==> src/rtl/b2r_pkg.sv <==
// b2r_converter shared package: derived geometry, counter widths
// and the elaboration-time parameter legality check.
package b2r_pkg;

    // Input beats needed to fill one block-row strip
    function automatic int b2r_bps(int col, int bs, int nc);
        return col / (bs * nc);
    endfunction

    // Block-row strips per matrix
    function automatic int b2r_strips(int row, int bs);
        return row / bs;
    endfunction

    // Counter width for a 0..n-1 range, never narrower than one bit
    function automatic int b2r_cw(int n);
        return (n > 1) ? $clog2(n) : 1;
    endfunction

    // True when the geometry tiles exactly into blocks and beats
    function automatic bit b2r_params_ok(int row, int col, int bs,
                                         int cs, int nc);
        if (bs < 1 || nc < 1)
            return 1'b0;
        return (row % bs == 0) && (col % (bs * nc) == 0) &&
               (cs == bs * bs);
    endfunction

endpackage

==> src/rtl/b2r_if.sv <==
// b2r_converter bus: block-beat input handshake plus row output
// handshake. master = producer/consumer side, slave = converter.
interface b2r_if #(
    parameter int WIDTH      = 16,
    parameter int COL        = 6,
    parameter int CHUNK_SIZE = 4,
    parameter int NUM_CORES  = 1
);
    logic                                  en;
    logic                                  in_ready;
    logic [WIDTH*CHUNK_SIZE*NUM_CORES-1:0] in_b2r_buffer;
    logic [WIDTH*COL-1:0]                  out_b2r_buffer;
    logic                                  out_valid;
    logic                                  out_ready;
    logic                                  row_last;
    logic                                  buffer_done;

    modport master (
        output en, in_b2r_buffer, out_ready,
        input  in_ready, out_b2r_buffer, out_valid, row_last, buffer_done
    );

    modport slave (
        input  en, in_b2r_buffer, out_ready,
        output in_ready, out_b2r_buffer, out_valid, row_last, buffer_done
    );
endinterface

==> src/rtl/b2r_strip_bank.sv <==
// b2r_strip_bank: one block-row strip (BLOCK_SIZE rows x COL elements),
// written a beat of NUM_CORES blocks at a time, read a full row at a time.
module b2r_strip_bank
    import b2r_pkg::*;
#(
    parameter int WIDTH      = 16,
    parameter int COL        = 6,
    parameter int BLOCK_SIZE = 2,
    parameter int CHUNK_SIZE = 4,
    parameter int NUM_CORES  = 1,
    localparam int BPS = b2r_bps(COL, BLOCK_SIZE, NUM_CORES),
    localparam int BW  = b2r_cw(BPS),
    localparam int RW  = b2r_cw(BLOCK_SIZE)
) (
    input  logic                                  clk,
    input  logic                                  rst_n,
    input  logic                                  we,
    input  logic [BW-1:0]                         wr_beat,
    input  logic [WIDTH*CHUNK_SIZE*NUM_CORES-1:0] wr_data,
    input  logic [RW-1:0]                         rd_row,
    output logic [WIDTH*COL-1:0]                  rd_data
);
    localparam int CIW = b2r_cw(COL);
    localparam int NE  = CHUNK_SIZE * NUM_CORES;

    logic [WIDTH-1:0] mem [BLOCK_SIZE][COL];

    // Scatter each chunk (row-major, core 0 in the MS slice) into its columns
    always_ff @(posedge clk or negedge rst_n) begin
        if (!rst_n) begin
            for (int i = 0; i < BLOCK_SIZE; i++)
                for (int c = 0; c < COL; c++)
                    mem[i][c] <= '0;
        end else if (we) begin
            for (int k = 0; k < NUM_CORES; k++)
                for (int e = 0; e < CHUNK_SIZE; e++)
                    mem[RW'(e / BLOCK_SIZE)]
                       [CIW'(int'(wr_beat) * NUM_CORES * BLOCK_SIZE +
                             k * BLOCK_SIZE + e % BLOCK_SIZE)]
                        <= wr_data[(NE - k * CHUNK_SIZE - e) * WIDTH - 1 -: WIDTH];
        end
    end

    // Present the selected row with column 0 in the MS slice
    always_comb begin
        rd_data = '0;
        for (int c = 0; c < COL; c++)
            rd_data[(COL - c) * WIDTH - 1 -: WIDTH] = mem[rd_row][c];
    end

endmodule

==> src/rtl/b2r_converter.sv <==
// b2r_converter: block-row-major result blocks in, full matrix rows out,
// ping-pong strip banks. B2R_OUT_REG_EN adds a registered output stage.
module b2r_converter
    import b2r_pkg::*;
#(
    parameter int WIDTH      = 16,
    parameter int ROW        = 8,
    parameter int COL        = 6,
    parameter int BLOCK_SIZE = 2,
    parameter int CHUNK_SIZE = 4,
    parameter int NUM_CORES  = 1
) (
    input logic clk,
    input logic rst_n,
    b2r_if.slave bus
);
    localparam int BPS = b2r_bps(COL, BLOCK_SIZE, NUM_CORES);
    localparam int BW  = b2r_cw(BPS);
    localparam int RW  = b2r_cw(BLOCK_SIZE);
    localparam int OW  = b2r_cw(ROW);

    localparam logic [BW-1:0] BEAT_LAST = BW'(BPS - 1);
    localparam logic [RW-1:0] SUB_LAST  = RW'(BLOCK_SIZE - 1);
    localparam logic [OW-1:0] ROW_LAST  = OW'(ROW - 1);

    if (!b2r_params_ok(ROW, COL, BLOCK_SIZE, CHUNK_SIZE, NUM_CORES))
    begin : g_bad_params
        $error("b2r_converter: ROW/COL/BLOCK_SIZE/CHUNK_SIZE do not tile");
    end

    logic [BW-1:0]        wr_beat;
    logic                 wr_bank;
    logic [1:0]           bank_full;
    logic [RW-1:0]        rd_row;
    logic                 rd_bank;
    logic [OW-1:0]        out_row;
    logic                 done_q;

    logic                 accept;
    logic                 strip_in_done;
    logic                 strip_out_done;
    logic                 src_valid;
    logic                 src_last;
    logic                 pop;
    logic                 done_set;
    logic [WIDTH*COL-1:0] row0;
    logic [WIDTH*COL-1:0] row1;
    logic [WIDTH*COL-1:0] src_data;

    assign bus.in_ready   = rst_n & ~bank_full[wr_bank];
    assign accept         = bus.en & bus.in_ready;
    assign strip_in_done  = accept & (wr_beat == BEAT_LAST);
    assign src_valid      = bank_full[rd_bank];
    assign src_last       = (out_row == ROW_LAST);
    assign src_data       = rd_bank ? row1 : row0;
    assign strip_out_done = pop & (rd_row == SUB_LAST);
    assign bus.buffer_done = done_q;

    b2r_strip_bank #(
        .WIDTH(WIDTH), .COL(COL), .BLOCK_SIZE(BLOCK_SIZE),
        .CHUNK_SIZE(CHUNK_SIZE), .NUM_CORES(NUM_CORES)
    ) u_bank0 (
        .clk(clk), .rst_n(rst_n),
        .we(accept & ~wr_bank), .wr_beat(wr_beat),
        .wr_data(bus.in_b2r_buffer),
        .rd_row(rd_row), .rd_data(row0)
    );

    b2r_strip_bank #(
        .WIDTH(WIDTH), .COL(COL), .BLOCK_SIZE(BLOCK_SIZE),
        .CHUNK_SIZE(CHUNK_SIZE), .NUM_CORES(NUM_CORES)
    ) u_bank1 (
        .clk(clk), .rst_n(rst_n),
        .we(accept & wr_bank), .wr_beat(wr_beat),
        .wr_data(bus.in_b2r_buffer),
        .rd_row(rd_row), .rd_data(row1)
    );

`ifdef B2R_OUT_REG_EN
    logic [WIDTH*COL-1:0] q_data;
    logic                 q_valid;
    logic                 q_last;

    assign pop      = src_valid & (~q_valid | bus.out_ready);
    assign done_set = q_valid & q_last & bus.out_ready;

    assign bus.out_b2r_buffer = q_data;
    assign bus.out_valid      = q_valid;
    assign bus.row_last       = q_last;

    // One-entry output stage: refills whenever empty or being drained
    always_ff @(posedge clk or negedge rst_n) begin
        if (!rst_n) begin
            q_data  <= '0;
            q_valid <= 1'b0;
            q_last  <= 1'b0;
        end else if (~q_valid | bus.out_ready) begin
            q_valid <= src_valid;
            q_last  <= src_valid & src_last;
            if (src_valid)
                q_data <= src_data;
        end
    end
`else
    assign pop      = src_valid & bus.out_ready;
    assign done_set = pop & src_last;

    assign bus.out_b2r_buffer = src_data;
    assign bus.out_valid      = src_valid;
    assign bus.row_last       = src_valid & src_last;
`endif

    // Write side: beat counter and fill-bank pointer
    always_ff @(posedge clk or negedge rst_n) begin
        if (!rst_n) begin
            wr_beat <= '0;
            wr_bank <= 1'b0;
        end else if (accept) begin
            if (wr_beat == BEAT_LAST) begin
                wr_beat <= '0;
                wr_bank <= ~wr_bank;
            end else begin
                wr_beat <= wr_beat + 1'b1;
            end
        end
    end

    // Bank ownership: filled strip set full, drained strip released
    always_ff @(posedge clk or negedge rst_n) begin
        if (!rst_n) begin
            bank_full <= '0;
        end else begin
            if (strip_in_done)
                bank_full[wr_bank] <= 1'b1;
            if (strip_out_done)
                bank_full[rd_bank] <= 1'b0;
        end
    end

    // Read side: row within strip, drain-bank pointer, matrix row
    always_ff @(posedge clk or negedge rst_n) begin
        if (!rst_n) begin
            rd_row  <= '0;
            rd_bank <= 1'b0;
            out_row <= '0;
        end else if (pop) begin
            if (rd_row == SUB_LAST) begin
                rd_row  <= '0;
                rd_bank <= ~rd_bank;
            end else begin
                rd_row <= rd_row + 1'b1;
            end
            if (out_row == ROW_LAST)
                out_row <= '0;
            else
                out_row <= out_row + 1'b1;
        end
    end

    // End-of-matrix pulse, one cycle after the final row handshake
    always_ff @(posedge clk or negedge rst_n) begin
        if (!rst_n)
            done_q <= 1'b0;
        else
            done_q <= done_set;
    end

endmodule

==> src/flat_wrapper.sv <==
// flat-port wrapper written by rule: the top's interface ports become plain ports
module b2r_converter_flat import b2r_pkg::*;
#(
    parameter int WIDTH      = 16,
    parameter int ROW        = 8,
    parameter int COL        = 6,
    parameter int BLOCK_SIZE = 2,
    parameter int CHUNK_SIZE = 4,
    parameter int NUM_CORES  = 1
)
  (clk, rst_n, bus_en, bus_in_b2r_buffer, bus_out_ready, bus_in_ready, bus_out_b2r_buffer, bus_out_valid, bus_row_last, bus_buffer_done);
  b2r_if #(.WIDTH(WIDTH), .COL(COL), .CHUNK_SIZE(CHUNK_SIZE), .NUM_CORES(NUM_CORES)) bus_i ();
  input logic clk;
  input logic rst_n;
  input wire logic [$bits(bus_i.en)-1:0] bus_en;
  input wire logic [$bits(bus_i.in_b2r_buffer)-1:0] bus_in_b2r_buffer;
  input wire logic [$bits(bus_i.out_ready)-1:0] bus_out_ready;
  output wire logic [$bits(bus_i.in_ready)-1:0] bus_in_ready;
  output wire logic [$bits(bus_i.out_b2r_buffer)-1:0] bus_out_b2r_buffer;
  output wire logic [$bits(bus_i.out_valid)-1:0] bus_out_valid;
  output wire logic [$bits(bus_i.row_last)-1:0] bus_row_last;
  output wire logic [$bits(bus_i.buffer_done)-1:0] bus_buffer_done;
  assign bus_i.en = bus_en;
  assign bus_i.in_b2r_buffer = bus_in_b2r_buffer;
  assign bus_i.out_ready = bus_out_ready;
  assign bus_in_ready = bus_i.in_ready;
  assign bus_out_b2r_buffer = bus_i.out_b2r_buffer;
  assign bus_out_valid = bus_i.out_valid;
  assign bus_row_last = bus_i.row_last;
  assign bus_buffer_done = bus_i.buffer_done;
  b2r_converter #(.WIDTH(WIDTH), .ROW(ROW), .COL(COL), .BLOCK_SIZE(BLOCK_SIZE), .CHUNK_SIZE(CHUNK_SIZE), .NUM_CORES(NUM_CORES)) u_core (.clk(clk), .rst_n(rst_n), .bus(bus_i));
endmodule
==> config.mk <==
export PLATFORM = ihp-sg13g2
export DESIGN_NAME = b2r_converter_flat
export DESIGN_NICKNAME = d
export VERILOG_FILES = /design/src/rtl/b2r_pkg.sv /design/src/rtl/b2r_if.sv /design/src/rtl/b2r_strip_bank.sv /design/src/rtl/b2r_converter.sv /design/src/flat_wrapper.sv
export SDC_FILE = /design/constraint.sdc
export NUM_CORES = 1
export LEC_CHECK = 0
export BUFFER_PORTS_ARGS = -buffer_cell sg13g2_buf_2
export CAP_MARGIN = 20
export CORE_ASPECT_RATIO = 0.75
export CORE_MARGIN = 25
export CORE_UTILIZATION = 45
export DETAILED_ROUTE_END_ITERATION = 7
export PLACE_DENSITY = 0.76
export RECOVER_POWER = 25
export SLEW_MARGIN = 20
export SYNTH_ARGS = -nofsm -noshare
export SYNTH_HDL_FRONTEND = slang
export SYNTH_HIERARCHICAL = 1
export SYNTH_SLANG_ARGS = --single-unit
==> constraint.sdc <==
create_clock -name clk -period 2.65 [get_ports clk]
set_clock_uncertainty 0.15 [all_clocks]
set_input_delay 0.53 -clock clk [delete_from_list [all_inputs] [get_ports clk]]
set_output_delay 0.53 -clock clk [all_outputs]
set_load 0.05 [all_outputs]
==> ihp-sg13g2_excerpts/config.mk <==
# Some lines of ihp-sg13g2/config.mk
# The design's config.mk overrides what is set with ?=.
export DONT_USE_CELLS += \
sg13g2_lgcp_1 \
sg13g2_sighold \
sg13g2_slgcp_1 \
sg13g2_dfrbp_2
export CORE_MARGIN ?= 17.5
export PLACE_DENSITY ?= 0.65
export MIN_ROUTING_LAYER    ?= Metal2
export MAX_ROUTING_LAYER    ?= Metal5
==> ihp-sg13g2_excerpts/tech.lef <==
# Some lines of ihp-sg13g2/lef/sg13g2_tech.lef
LAYER Metal2
  TYPE ROUTING ;
  DIRECTION VERTICAL ;
  PITCH 0.48 ;
  WIDTH 0.20 ;
END Metal2
LAYER Metal3
  TYPE ROUTING ;
  DIRECTION HORIZONTAL ;
  PITCH 0.42 ;
  WIDTH 0.20 ;
END Metal3
LAYER Metal4
  TYPE ROUTING ;
  DIRECTION VERTICAL ;
  PITCH 0.48 ;
  WIDTH 0.20 ;
END Metal4
LAYER Metal5
  TYPE ROUTING ;
  DIRECTION HORIZONTAL ;
  PITCH 0.42 ;
  WIDTH 0.20 ;
END Metal5
# Some lines of ihp-sg13g2/lef/sg13g2_stdcell.lef
SITE CoreSite
  CLASS CORE ;
  SIZE 0.48 BY 3.78 ;
END CoreSite
==> ihp-sg13g2_excerpts/setRC.tcl <==
# Some lines of ihp-sg13g2/setRC.tcl
# Resistance in kohm and capacitance in pF, per um of wire. Final timing uses extracted values instead.
set_layer_rc -layer Metal2 -resistance 2.53519E-03 -capacitance 1.69121E-04
set_layer_rc -layer Metal3 -resistance 1.54329E-03 -capacitance 1.82832E-04
set_layer_rc -layer Metal4 -resistance 6.31424E-04 -capacitance 1.66454E-04
set_layer_rc -layer Metal5 -resistance 6.84051E-04 -capacitance 8.57431E-05
set_wire_rc -signal -resistance 2.07259E-03 -capacitance 1.73072E-04
set_wire_rc -clock -resistance 2.48603E-03 -capacitance 1.44812E-04
==> ihp-sg13g2_excerpts/cells.lib <==
/* An excerpt, not the whole library; the values are those that the flow read. It holds, for a
   selection of cell families, the type with the most instances after synthesis of the first run. It
   also covers part of the worst setup path after layout of the first run. Some of that path's arcs
   have their delay table, with only the index points near the path's slews and loads. Everything
   else is left out. */
/* ihp-sg13g2/lib/sg13g2_stdcell_typ_1p20V_25C.lib */
library (sg13g2_stdcell_typ_1p20V_25C) {
  delay_model : table_lookup;
  capacitive_load_unit (1,pf);
  leakage_power_unit : "1pW";
  time_unit : "1ns";
  voltage_unit : "1V";
  nom_temperature : 25;
  nom_voltage : 1.2;
  operating_conditions (sg13g2_stdcell_typ_1p20V_25C) {
    process : 1;
    temperature : 25;
    voltage : 1.2;
  }
  lu_table_template (TIMING_DELAY_7x7ds1) {
    variable_1 : input_net_transition;
    variable_2 : total_output_net_capacitance;
  }
  cell (sg13g2_buf_1) {
    area : 7.2576;
    cell_leakage_power : 110.317;
    pin (X) {
      direction : "output";
      function : "A";
      timing () {
        related_pin : "A";
        timing_sense : positive_unate;
        timing_type : combinational;
        cell_rise (TIMING_DELAY_7x7ds1) {
          index_1 ("0.0966, 0.174");
          index_2 ("0.0234, 0.039, 0.0648, 0.108");
          values ( \
            "0.149228, 0.192875, 0.26469, 0.385024", \
            "0.170779, 0.214343, 0.286279, 0.406452" \
          );
        }
      }
    }
    pin (A) {
      direction : "input";
      capacitance : 0.00226339;
    }
  }
  cell (sg13g2_buf_2) {
    area : 9.072;
    pin (X) {
      direction : "output";
      function : "A";
      timing () {
        related_pin : "A";
        timing_sense : positive_unate;
        timing_type : combinational;
        cell_fall (TIMING_DELAY_7x7ds1) {
          index_1 ("0.0186, 0.0966");
          index_2 ("0.0468, 0.078");
          values ( \
            "0.122568, 0.157706", \
            "0.160149, 0.195372" \
          );
        }
      }
    }
    pin (A) {
      direction : "input";
      capacitance : 0.00261926;
    }
  }
  cell (sg13g2_dfrbpq_1) {
    area : 48.9888;
    cell_leakage_power : 510.516;
    pin (Q) {
      direction : "output";
      function : "IQ";
      timing () {
        related_pin : "CLK";
        timing_sense : non_unate;
        timing_type : rising_edge;
        cell_rise (TIMING_DELAY_7x7ds1) {
          index_1 ("0.0186, 0.0966");
          index_2 ("0.039, 0.0648");
          values ( \
            "0.264872, 0.336742", \
            "0.303134, 0.374646" \
          );
        }
      }
    }
    pin (CLK) {
      direction : "input";
      capacitance : 0.00276968;
    }
    pin (D) {
      direction : "input";
      capacitance : 0.00141962;
    }
    pin (RESET_B) {
      direction : "input";
      capacitance : 0.00508666;
    }
    ff (IQ,IQN) {
      clear : "RESET_B'";
      clocked_on : "CLK";
      next_state : "D";
    }
  }
  cell (sg13g2_mux2_1) {
    area : 18.144;
    cell_leakage_power : 246.339;
    pin (X) {
      direction : "output";
      function : "(!S*A0)+(S*A1)";
      timing () {
        related_pin : "A0";
        timing_sense : positive_unate;
        timing_type : combinational;
        cell_fall (TIMING_DELAY_7x7ds1) {
          index_1 ("0.0186, 0.0966");
          index_2 ("0.001, 0.0234, 0.039");
          values ( \
            "0.0971854, 0.171616, 0.209093", \
            "0.128783, 0.204304, 0.241968" \
          );
        }
      }
    }
    pin (A0) {
      direction : "input";
      capacitance : 0.00278055;
    }
    pin (A1) {
      direction : "input";
      capacitance : 0.00288461;
    }
    pin (S) {
      direction : "input";
      capacitance : 0.00505031;
    }
  }
  cell (sg13g2_nor2b_1) {
    area : 9.072;
    cell_leakage_power : 130.258;
    pin (Y) {
      direction : "output";
      function : "!(A+!B_N)";
      timing () {
        related_pin : "A";
        timing_sense : negative_unate;
        timing_type : combinational;
        cell_fall (TIMING_DELAY_7x7ds1) {
          index_1 ("0.0966, 0.174");
          index_2 ("0.001, 0.0234, 0.039");
          values ( \
            "0.0430792, 0.119788, 0.157283", \
            "0.0544813, 0.15415, 0.198173" \
          );
        }
      }
    }
    pin (A) {
      direction : "input";
      capacitance : 0.00292348;
    }
    pin (B_N) {
      direction : "input";
      capacitance : 0.00226593;
    }
  }
}
Use of the excerpt's cells after synthesis of the first run
{"cell_type": "mux2_1", "n": 222, "area_um2": 4028.0}
{"cell_type": "dfrbpq_1", "n": 139, "area_um2": 6809.4}
{"cell_type": "nor2b_1", "n": 130, "area_um2": 1179.4}
{"cell_type": "buf_1", "n": 79, "area_um2": 573.4}
{"cell_type": "buf_2", "n": 12, "area_um2": 108.9}
{"cell_type": "types not in the excerpt (23)", "n": 56, "area_um2": 767.5}
{"cell_type": "all cells", "n": 638, "area_um2": 13466.5}

Slew, load and delay along the final worst setup path of the first run
Extracted parasitics: loads include the wires, and delays are computed at the effective capacitance, not at the whole load.
{"block": "layout_launch", "kind": "register to output", "launch_clk_at_ns": 0.3605}
{"cell_type": "dfrbpq_1", "pins": "CLK -> Q", "edges": "rise -> rise", "wire_delay_in_ns": 0.0000, "input_slew_ns": 0.0230, "output_load_pF": 0.0428, "cell_delay_ns": 0.2769}
{"cell_type": "buf_2", "pins": "A -> X", "edges": "rise -> rise", "wire_delay_in_ns": 0.0004, "input_slew_ns": 0.1782, "output_load_pF": 0.0425, "cell_delay_ns": 0.1840}
{"cell_type": "buf_1", "pins": "A -> X", "edges": "rise -> rise", "wire_delay_in_ns": 0.0008, "input_slew_ns": 0.0977, "output_load_pF": 0.0396, "cell_delay_ns": 0.1942}
{"cell_type": "buf_1", "pins": "A -> X", "edges": "rise -> rise", "wire_delay_in_ns": 0.0010, "input_slew_ns": 0.1666, "output_load_pF": 0.0302, "cell_delay_ns": 0.1876}
{"cell_type": "nor2b_1", "pins": "A -> Y", "edges": "rise -> fall", "wire_delay_in_ns": 0.0001, "input_slew_ns": 0.1295, "output_load_pF": 0.0038, "cell_delay_ns": 0.0588}
{"cell_type": "mux2_1", "pins": "A0 -> X", "edges": "fall -> fall", "wire_delay_in_ns": 0.0000, "input_slew_ns": 0.0390, "output_load_pF": 0.0097, "cell_delay_ns": 0.1343}
{"cell_type": "buf_2", "pins": "A -> X", "edges": "fall -> fall", "wire_delay_in_ns": 0.0001, "input_slew_ns": 0.0528, "output_load_pF": 0.0533, "cell_delay_ns": 0.1457}
{"block": "layout_capture", "arrival_ns": 1.5457, "t_required_ns": 1.9700, "slack_ns": 0.4243}

==> metrics.md, run 1 <==
| Metric | Value |
|---|---|
| Remaining routing DRC violations | `0` |
| Logic pwr share | `0.373` |
| Number of max-cap violations | `0` |
| CTS H-tree lvls | `5` |
| Hold Worst Slack | `134.9 ps` |
| Violated checks | `max-fanout violations` |
| Die extent in y | `199.8 um` |
| Clock Path Buffers | `3` |
| CP max stage cell | `dfrbpq_1` |
| Final Wtd Congestion | `0.5229` |
| Remaining max-slew budget at the tightest pin | `0.8730` |
| Clock Power Share | `0.225` |
| Highest-count cells in the layout ignoring fill and taps | `224 x mux2_1, 139 x dfrbpq_1, 130 x nor2b_1` |
| Violation count after the first detailed-routing iteration | `207` |
| Post-synthesis instance total | `638` |
| Clock transition at the registers of the reported paths | `20 ps` |
| Count of unique library cells instantiated by Yosys | `28` |
| Highest achievable clock rate | `449.3 MHz` |
| Number of storage elements in the synthesis netlist | `139` |
| Critical path class | `reg -> out` |
| Overflow left after global routing | `0` |
| Clock insertion delay at the later pin of the skew report | `360 ps` |
| Master cell of the clock root buffer | `buf_8` |
| Ordered list of cells on the worst path | `buf_2, buf_1, buf_1, nor2b_1, mux2_1, buf_2` |
| Total number of clock tree sinks | `139` |
| Switching power | `3458 uW` |
| Largest net degree at the start of global routing | `17` |
| Max VDD drop | `11.61 mV` |
| Fraction of layout instances using a drive strength above 1 | `0.2010` |
| Capturing element type of the critical path | `primary output` |
| Number of diodes | `0` |
| Power density of the placed cells | `709.2 nW/um^2` |
| Count of warnings emitted by yosys | `6` |
| CTS tree | `done` |
| Mapped cell area | `13470 sq um` |
| Die area | `49900 sq um` |
| Detailed-routing iteration count for the pre-antenna-repair pass | `4` |
| Boundary pin count | `168` |
| Number of max-fanout violations in the final report | `1` |
| Net switching share of the total power | `0.3034` |
| Hold-fix buffers, CTS | `0` |
| Crit path max fanout | `8` |
| Number of buffers added by the clock tree synthesis step | `49` |
| Antenna violations before repair | `0` |
| Initial Utilization | `0.4586` |
| Internal power component | `7938 uW` |
| Required time reported for the critical path endpoint | `1970 ps` |
| Layout-stage area growth over the synthesis result | `19.33%` |
| TAP cells | `0` |
| Horizontal die dimension | `249.8 um` |
| Detailed-route wire length | `25700 um` |
| Routed wire per std cell | `30.56 um` |
| Core Area | `29370 sq um` |
| Via count of the first global-routing pass | `5379` |
| Post-layout net count | `900` |
| Total of buffers placed on input and output ports | `103` |
| Transition at the pin with the smallest max-transition slack | `318.5 ps` |
| Part of the Yosys area used for sequential elements | `0.5057` |
| Synthesized area per cell | `21.11 sq um` |
| Number of hold violations in the final report | `0` |
| Final min period | `2226 ps` |
| Vias per inst | `5.688` |
| Row cnt | `39` |
| Sequential share of power | `0.403` |
| Wire length of the first global-routing pass | `39410 um` |
| Total of cells resized after clock tree synthesis | `0` |
| Critical path's largest stage delay | `280 ps` |
| Total count of max-transition violations in the final report | `0` |
| Number of setup buffers added after CTS | `0` |
| Routed vias | `4784` |
| Worst min path class | `reg -> reg` |
| Result of the run | `finished with violations` |
| Data arrival time of the worst path | `1550 ps` |
| Leading cell type in the layout, fill and taps excluded | `mux2_1` |
| Static Leak | `0.9593 uW` |
| GRT Total Usage | `0.06974` |
| TNS Setup | `0 ps` |
| Antenna-violating nets left | `0` |
| RSZ-0062 raised after global routing | `no` |
| DP HPWL | `19850 um` |
| Startpoint type of the worst setup path | `flop` |
| Setup violations, final | `0` |
| Final critical-path share of the clock period | `0.8399` |
| Worst R2R Setup Slack | `840 ps` |
-- layout make-up --
type	instances	area, sq um
tie cells	64	464.5
clock inverters	11	59.88
repair buffers	184	1535
multi-input cells	390	5668
flip-flops and latches	139	6809
inverters	4	29.03
clock buffers	49	1504
fillers	1526	13300
-- per-stage QoR --
stage / util / cells / cell area [sq um] / total power, uW / worst slack, ps
after floorplan: - / 700 / 13920 / 7902 / 1001
after global placement: 0.4943 / 781 / 14520 / 8731 / 538.7
after detailed placement: 0.4943 / 781 / 14520 / 8861 / 547.6
after CTS: 0.5475 / 841 / 16080 / 11460 / 393.3
after global routing: 0.5472 / 841 / 16070 / 11920 / 322.1
final: 0.5472 / 841 / 16070 / 11400 / 424.3
-- registers in the layout, indices dropped and copies added, names as in the netlist --
register,flops
u_core/bank_full,2
u_core/bus.buffer_done,1
u_core/out_row,3
u_core/rd_bank,1
u_core/rd_row,1
u_core/u_bank0/mem,64
u_core/u_bank1/mem,64
u_core/wr_bank,1
u_core/wr_beat,2
-- critical path, delay by kind of cell, from the launching register on --
family	cells	cell delay (ps)
buffers and inverters	4	710
AND/OR/NAND/NOR	1	60
multiplexers	1	130
flip-flops	1	280
-- routing by layer --
| layer | global-route usage | vias up | wire length (um) |
|---|---|---|---|
| Metal1 | - | 2548 | - |
| Metal2 | 0.1710 | 2209 | 14040 |
| Metal3 | 0.1140 | 27 | 11500 |
| Metal4 | 0 | 0 | 160 |
| Metal5 | 0 | - | 0 |
-- kinds of logic after synthesis --
| group | after synthesis | share of synthesized area |
|---|---|---|
| XOR/XNOR | 5 | 0.005389 |
| AND/OR/NAND/NOR | 153 | 0.1051 |
| other | 2 | 0.001078 |
| AO/OA/AOI/OAI | 4 | 0.002964 |
| flip-flops | 139 | 0.5057 |
| multiplexers | 228 | 0.3080 |
| buffers and inverters | 107 | 0.07181 |
-- final timing paths --
kind,end,cells after the start,from
min in group asynchronous,u_core/u_bank1/mem[180],2,rst_n
hold reg to reg,u_core/out_row[2],1,u_core/out_row[2]
setup reg to reg,u_core/u_bank1/mem[191],8,u_core/wr_bank
setup / recovery,bus_out_b2r_buffer[44],6,u_core/rd_row
max in group asynchronous,u_core/u_bank0/mem[188],6,rst_n
hold / removal,u_core/out_row[2],1,u_core/out_row[2]
-- power by group through the flow --
stage / clock, uW / combinational (uW) / sequential [uW]
3_3_place_gp: 0 / 4170 / 4560
3_5_place_dp: 0 / 4250 / 4610
6_report: 2560 / 4250 / 4590
4_1_cts: 2580 / 4280 / 4600
5_1_grt: 2700 / 4540 / 4680
2_1_floorplan: 0 / 3440 / 4470
-- cells in the mapped netlist, drive strengths merged --
master	count	area, sq um
nor3	4	58.06
and2	2	18.14
nor2b	130	1179
dfrbpq	139	6809
xnor2	4	58.06
nand3b	2	25.40
nor2	4	32.66
o21ai	3	27.22
mux2	228	4148
nand3	4	36.29
xor2	1	14.52
inv	4	29.03
nand4	1	10.89
tielo	2	14.52
nand2	3	25.40
nand2b	2	18.14
a21o	1	12.70
nor4	1	10.89
buf	103	938.0
Note: power is estimated with default switching activity, not from simulation.
==> run 2: changes to the inputs <==
--- a/config.mk
+++ b/config.mk
@@ -11,7 +11,7 @@
 export CORE_MARGIN = 25
 export CORE_UTILIZATION = 45
 export DETAILED_ROUTE_END_ITERATION = 7
-export PLACE_DENSITY = 0.76
+export PLACE_DENSITY = 0.79
 export RECOVER_POWER = 25
 export SLEW_MARGIN = 20
 export SYNTH_ARGS = -nofsm -noshare
==> constraint.sdc (replaced) <==
create_clock -name clk -period 2 [get_ports clk]
set_clock_uncertainty 0.15 [all_clocks]
set_input_delay 0.4 -clock clk [delete_from_list [all_inputs] [get_ports clk]]
set_output_delay 0.4 -clock clk [all_outputs]
set_load 0.05 [all_outputs]
==> run 2 against run 1 <==
Compared with the run above:
- the run still ends with max-fanout violations unresolved
- routed wire length fell by 3.6%
- clock-buffer cell count did not move
- sequential power rose by 32%
- die area did not move
- register-to-register slack got worse by 550 ps
- flip-flop and latch count did not move
- non-clock buffer count rose by 10
- highest routed layer unchanged
- cell area rose by 1.2%
- final cell count rose by 1.2%
- power rose by 33%
- critical path depth fell by 1
==> metrics.md, run 2 (synthesis gave the netlist of run 1 again) <==
| Metric | Value |
|---|---|
| Result of the run | `finished with violations` |
| Violated checks | `max-fanout violations` |
| Violation count after the first detailed-routing iteration | `200` |
| Worst reg2reg path endpoint | `u_core/u_bank1/mem[191]` |
| Metal3 wire length | `11450 um` |
| Clock transition at the registers of the reported paths | `20 ps` |
| Required time reported for the critical path endpoint | `1450 ps` |
| Power density of the placed cells | `930.3 nW/um^2` |
| Highest-count cells in the layout ignoring fill and taps | `224 x mux2_1, 137 x dfrbpq_1, 130 x nor2b_1` |
| Master cell of the clock root buffer | `buf_8` |
| Overflow left after global routing | `0` |
| Wire length of the first global-routing pass | `37140 um` |
| Total number of clock tree sinks | `139` |
| Remaining routing DRC violations | `0` |
| Clock Path Buffers | `3` |
| Antenna-violating nets left | `0` |
| Fraction of layout instances using a drive strength above 1 | `0.2244` |
| Data arrival time of the worst path | `1330 ps` |
| Antenna violations before repair | `0` |
| Static Leak | `0.9504 uW` |
| Setup violations, final | `0` |
| Worst hold path startpoint | `bus_in_b2r_buffer[51]` |
| Fill cells | `1531` |
| Routed wire per std cell | `29.10 um` |
| Critical path class | `reg -> out` |
| Endpoint, Worst Hold | `u_core/u_bank1/mem[179]` |
| CTS tree | `done` |
| Leading cell type in the layout, fill and taps excluded | `mux2_1` |
| Final Wtd Congestion | `0.5412` |
| Capturing element type of the critical path | `primary output` |
| Number of diodes | `0` |
| Routed vias | `4687` |
| Remaining max-slew budget at the tightest pin | `0.8944` |
| RR Startpoint | `u_core/wr_bank` |
| Metal4 wire length | `90 um` |
| CTS H-tree lvls | `5` |
| Post-route design area | `16260 sq um` |
| TAP cells | `0` |
| Die extent in y | `199.8 um` |
| Die area | `49900 sq um` |
| Worst min path class | `in -> reg` |
| Clock insertion delay at the later pin of the skew report | `360 ps` |
| Startpoint type of the worst setup path | `flop` |
| GRT Total Usage | `0.06573` |
| Layout-stage area growth over the synthesis result | `20.72%` |
| Number of setup buffers added after CTS | `0` |
| Sequential cell area | `6813 sq um` |
| DRT Metal2 WL | `13230 um` |
| Worst hold path stage count | `2` |
| Worst R2R Setup Slack | `290 ps` |
| Total of buffers placed on input and output ports | `103` |
| Horizontal die dimension | `249.8 um` |
| Vias per inst | `5.508` |
| Number of buffers added by the clock tree synthesis step | `49` |
| Transition at the pin with the smallest max-transition slack | `264.8 ps` |
| Number of max-cap violations | `0` |
| Boundary pin count | `168` |
| Max VDD drop | `15.27 mV` |
| Number of hold violations in the final report | `0` |
| Area of the multi-input gates | `5661 sq um` |
| Largest net degree at the start of global routing | `17` |
| DP HPWL | `18950 um` |
| Detailed-route wire length | `24770 um` |
| RSZ-0062 raised after global routing | `no` |
| Area after detailed placement | `14700 sq um` |
| TNS Setup | `0 ps` |
| Via count of the first global-routing pass | `5151` |
| Core Area | `29370 sq um` |
| Depth of the most critical reg-to-reg path | `8` |
| Regs by FF count | `u_core/u_bank0/mem: 64 flops, u_core/u_bank1/mem: 64 flops, u_core/out_row: 3 flops` |
| Final critical-path share of the clock period | `0.9403` |
| Crit path max fanout | `8` |
| Number of max-fanout violations in the final report | `1` |
| Final min period | `1881 ps` |
| Post-layout net count | `910` |
| Total count of max-transition violations in the final report | `0` |
| Detailed-routing iteration count for the pre-antenna-repair pass | `4` |
| Row cnt | `39` |
| Highest achievable clock rate | `531.8 MHz` |
| Initial Utilization | `0.4586` |
==> run 2: power by group <==
group	total (uW)	switching (uW)	internal, uW
Clock	3380	994	2380
Sequential	6080	481	5600
Combinational	5660	3030	2630
==> run 2: final cells by class <==
cell class                 instances  share of cell area
timing repair buffer             194              0.1061
multi-input combinational        390              0.3482
clock inverter                    11            0.003683
sequential                       139              0.4191
tie                               64             0.02857
inverter                           4            0.001786
clock buffer                      49             0.09252
==> run 2: how the worst max path moves through the flow <==
stage / start / to / slack, ps / depth (start not counted)
floorplan: bus_en / u_core/u_bank0/mem[160] / 480 / 6
global placement: rst_n / u_core/u_bank0/mem[191] / 160 / 8
detailed placement: rst_n / u_core/u_bank0/mem[191] / 140 / 8
CTS: u_core/rd_row / bus_out_b2r_buffer[33] / 50 / 5
global route: u_core/rd_row / bus_out_b2r_buffer[41] / 0.3 / 5
finish: u_core/rd_row / bus_out_b2r_buffer[41] / 120 / 5
==> run 2: timing repair <==
item | in CTS | in global routing
resized for setup | 2 | 3
endpoints found under the setup margin | 26 | 9
hold buffers | 0 | 0
==> run 2: metrics by stage <==
step	power (uW)	instances	hold slack, ps	setup slack [ps]	utilization
floorplan	10470	700	110.4	480.7	-
global placement	11700	791	125.0	156.9	0.5006
detailed placement	11810	791	130.2	142.3	0.5006
CTS	15250	851	74.18	47.28	0.5540
global route	15820	851	58.38	0.2722	0.5536
finish	15120	851	93.97	119.5	0.5536
==> run 2: worst max-delay path: stages, from the launching register on <==
cell      delay, ps
dfrbpq_2        260
buf_1           190
buf_1           190
nor2b_1          70
mux2_1          120
buf_2           140
==> run 2: routing by layer <==
| metal | vias up | share of wire | global-route usage |
|---|---|---|---|
| Metal1 | 2577 | - | - |
| Metal3 | 18 | 0.46 | 0.1101 |
| Metal2 | 2092 | 0.53 | 0.1578 |
| Metal4 | 0 | 0.0036 | 0 |
| Metal5 | - | 0 | 0 |
==> run 3: changes to the inputs <==
--- a/config.mk
+++ b/config.mk
@@ -11,8 +11,8 @@
 export CORE_MARGIN = 25
 export CORE_UTILIZATION = 45
 export DETAILED_ROUTE_END_ITERATION = 7
-export PLACE_DENSITY = 0.79
-export RECOVER_POWER = 25
+export PLACE_DENSITY = 0.76
+export RECOVER_POWER = 50
 export SLEW_MARGIN = 20
 export SYNTH_ARGS = -nofsm -noshare
 export SYNTH_HDL_FRONTEND = slang
==> constraint.sdc (replaced) <==
create_clock -name clk -period 1.9 [get_ports clk]
set_clock_uncertainty 0.15 [all_clocks]
set_input_delay 0.38 -clock clk [delete_from_list [all_inputs] [get_ports clk]]
set_output_delay 0.38 -clock clk [all_outputs]
set_load 0.05 [all_outputs]
==> run 3 against run 2 <==
Compared with the run above:
- the run still ends with max-fanout violations unresolved
- worst setup slack got worse by 29 ps
- clock-buffer cell count unchanged
- worst hold slack got worse by 18 ps
- flip-flop and latch count unchanged
- global-route usage increased by 0.36 points
- register-to-register slack got worse by 100 ps
- die area unchanged
- via count increased by 2.9%
- final cell count decreased by 0.59%
- critical path type unchanged
- critical endpoint is now bus_out_b2r_buffer[75]
==> metrics.md, run 3 (synthesis gave the netlist of run 1 again) <==
| Metric | Value |
|---|---|
| Remaining max-slew budget at the tightest pin | `0.8858` |
| Ordered list of cells on the worst path | `buf_2, buf_2, nor2b_1, mux2_1, buf_4` |
| Final min period | `1809 ps` |
| Worst reg2reg path endpoint | `u_core/u_bank1/mem[154]` |
| Internal power component | `11150 uW` |
| RR Startpoint | `u_core/wr_bank` |
| Remaining routing DRC violations | `0` |
| Horizontal die dimension | `249.8 um` |
| Buffers plus inverters on the worst setup path | `3` |
| Clock transition at the registers of the reported paths | `30 ps` |
| Violation count after the first detailed-routing iteration | `195` |
| Total count of max-transition violations in the final report | `0` |
| Highest-count cells in the layout ignoring fill and taps | `224 x mux2_1, 138 x dfrbpq_1, 134 x buf_2` |
| Highest achievable clock rate | `552.7 MHz` |
| Number of max-fanout violations in the final report | `1` |
| Transition at the pin with the smallest max-transition slack | `286.3 ps` |
| Worst setup margin | `90.79 ps` |
| Startpoint type of the worst setup path | `flop` |
| Initial Utilization | `0.4586` |
| Power density of the placed cells | `989.0 nW/um^2` |
| Number of diodes | `0` |
| Final critical-path share of the clock period | `0.9522` |
| Layout-stage area growth over the synthesis result | `20.16%` |
| Leading cell type in the layout, fill and taps excluded | `mux2_1` |
| Setup violations, final | `0` |
| Crit path max fanout | `8` |
| Critical path class | `reg -> out` |
| Total number of clock tree sinks | `139` |
| Routed vias | `4824` |
| Cell count after placement | `786` |
| Clock insertion delay at the later pin of the skew report | `360 ps` |
| Vias per inst | `5.702` |
| GRT Total Usage | `0.06937` |
| Overflow left after global routing | `0` |
| Dominant cell type by count on the critical path | `buf_2` |
| Number of buffers added by the clock tree synthesis step | `49` |
| Worst R2R Setup Slack | `190 ps` |
| Max VDD drop | `16.82 mV` |
| Post-layout net count | `905` |
| RSZ-0062 raised after global routing | `yes` |
| Fill cells | `1521` |
| Clock Path Buffers | `3` |
| Result of the run | `finished with violations` |
| Sequential cell area | `6811 sq um` |
| Core Area | `29370 sq um` |
| Capturing element type of the critical path | `primary output` |
| Final instance count without filler cells | `846` |
| Worst hold path stage count | `2` |
| Depth of the most critical reg-to-reg path | `7` |
| Post-route design area | `16180 sq um` |
| Endpoint, Worst Hold | `u_core/u_bank1/mem[149]` |
| Detailed-routing iteration count for the pre-antenna-repair pass | `4` |
| Via count of the first global-routing pass | `5391` |
| Switching power | `4849 uW` |
| Total of buffers placed on input and output ports | `103` |
| Row cnt | `39` |
| Die area | `49900 sq um` |
| Violated checks | `max-fanout violations` |
| Worst hold path startpoint | `bus_in_b2r_buffer[53]` |
| Wire length of the first global-routing pass | `39740 um` |
| Detailed-route wire length | `26050 um` |
| Number of hold violations in the final report | `0` |
| Antenna violations before repair | `0` |
| Worst min path class | `in -> reg` |
| Area of the multi-input gates | `5661 sq um` |
| CTS H-tree lvls | `5` |
| CP max stage cell | `dfrbpq_2` |
| Clock Power Share | `0.224` |
| Fraction of layout instances using a drive strength above 1 | `0.2340` |
| Hold-fix buffers, CTS | `0` |
| Required time reported for the critical path endpoint | `1370 ps` |
| Sequential share of power | `0.399` |
| Worst setup slack after placement | `92.07 ps` |
| Critical path's largest stage delay | `230 ps` |
| Die extent in y | `199.8 um` |
| CTS tree | `done` |
| Data arrival time of the worst path | `1280 ps` |
| Kind of cell adding the most delay to the critical path | `buffers and inverters` |
| Routed wire per std cell | `30.79 um` |
| Net switching share of the total power | `0.3030` |
| Boundary pin count | `168` |
| Largest net degree at the start of global routing | `17` |
| Area after detailed placement | `14620 sq um` |
| DP HPWL | `19960 um` |
| Logic pwr share | `0.377` |
| Regs by FF count | `u_core/u_bank0/mem: 64 flops, u_core/u_bank1/mem: 64 flops, u_core/out_row: 3 flops` |
| Final Wtd Congestion | `0.5237` |
| Number of max-cap violations | `0` |
| Master cell of the clock root buffer | `buf_8` |
| Antenna-violating nets left | `0` |
| Static Leak | `0.9533 uW` |
| TAP cells | `0` |
[run 3: cell types whose count changed in the layout (fill, tap and decap cells not counted)]
cell      change
dfrbpq_1      +1
buf_8         -4
buf_1        -13
buf_4         +1
dfrbpq_2      -1
buf_2        +11
[run 3: timing repair]
action                                  in CTS  in global routing
cloned                                       0                  0
resized for setup                            4                 17
endpoints found under the setup margin      48                 52
pin swaps                                    0                  0
endpoints found under the hold margin        0                  0
setup buffers                                0                  0
[run 3: metal layers]
metal / track usage / wire length, um
Metal2: 0.1724 / 14390
Metal3: 0.1116 / 11510
Metal4: 0 / 146
Metal5: 0 / 7
[run 3: how the worst max path moves through the flow]
| stage | from | to | slack (ps) | depth (start not counted) |
|---|---|---|---|---|
| after floorplan | bus_en | u_core/u_bank0/mem[160] | 400 | 6 |
| after global placement | rst_n | u_core/u_bank0/mem[135] | 150 | 7 |
| after detailed placement | rst_n | u_core/u_bank0/mem[167] | 90 | 8 |
| after CTS | u_core/rd_bank | bus_out_b2r_buffer[91] | 20 | 4 |
| after global routing | u_core/rd_row | bus_out_b2r_buffer[42] | -4 | 5 |
| final | u_core/rd_row | bus_out_b2r_buffer[75] | 90 | 5 |
[run 3: layout make-up]
type,instances,area share
Sequential cell,139,0.4209
Multi-Input combinational cell,390,0.3499
Timing Repair Buffer,189,0.1020
Clock buffer,49,0.09296
Tie cell,64,0.02871
Clock inverter,11,0.003700
Inverter,4,0.001794
[run 3: metrics by stage]
stage | TNS, ps | power, uW | hold slack, ps | util
6_report | 0 | 16000 | 75.87 | 0.5510
5_1_grt | -4.046 | 16700 | 36.97 | 0.5510
4_1_cts | 0 | 16050 | 56.79 | 0.5513
3_5_place_dp | 0 | 12420 | 134.8 | 0.4977
3_3_place_gp | 0 | 12230 | 121.5 | 0.4977
2_1_floorplan | 0 | 11020 | 110.4 | -
[run 3: power by group through the flow]
stage	Combinational (uW)	Clock, uW	Sequential [uW]
3_5_place_dp	6000	0	6420
3_3_place_gp	5870	0	6360
5_1_grt	6430	3760	6510
2_1_floorplan	4790	0	6230
4_1_cts	6040	3610	6410
6_report	6030	3580	6390
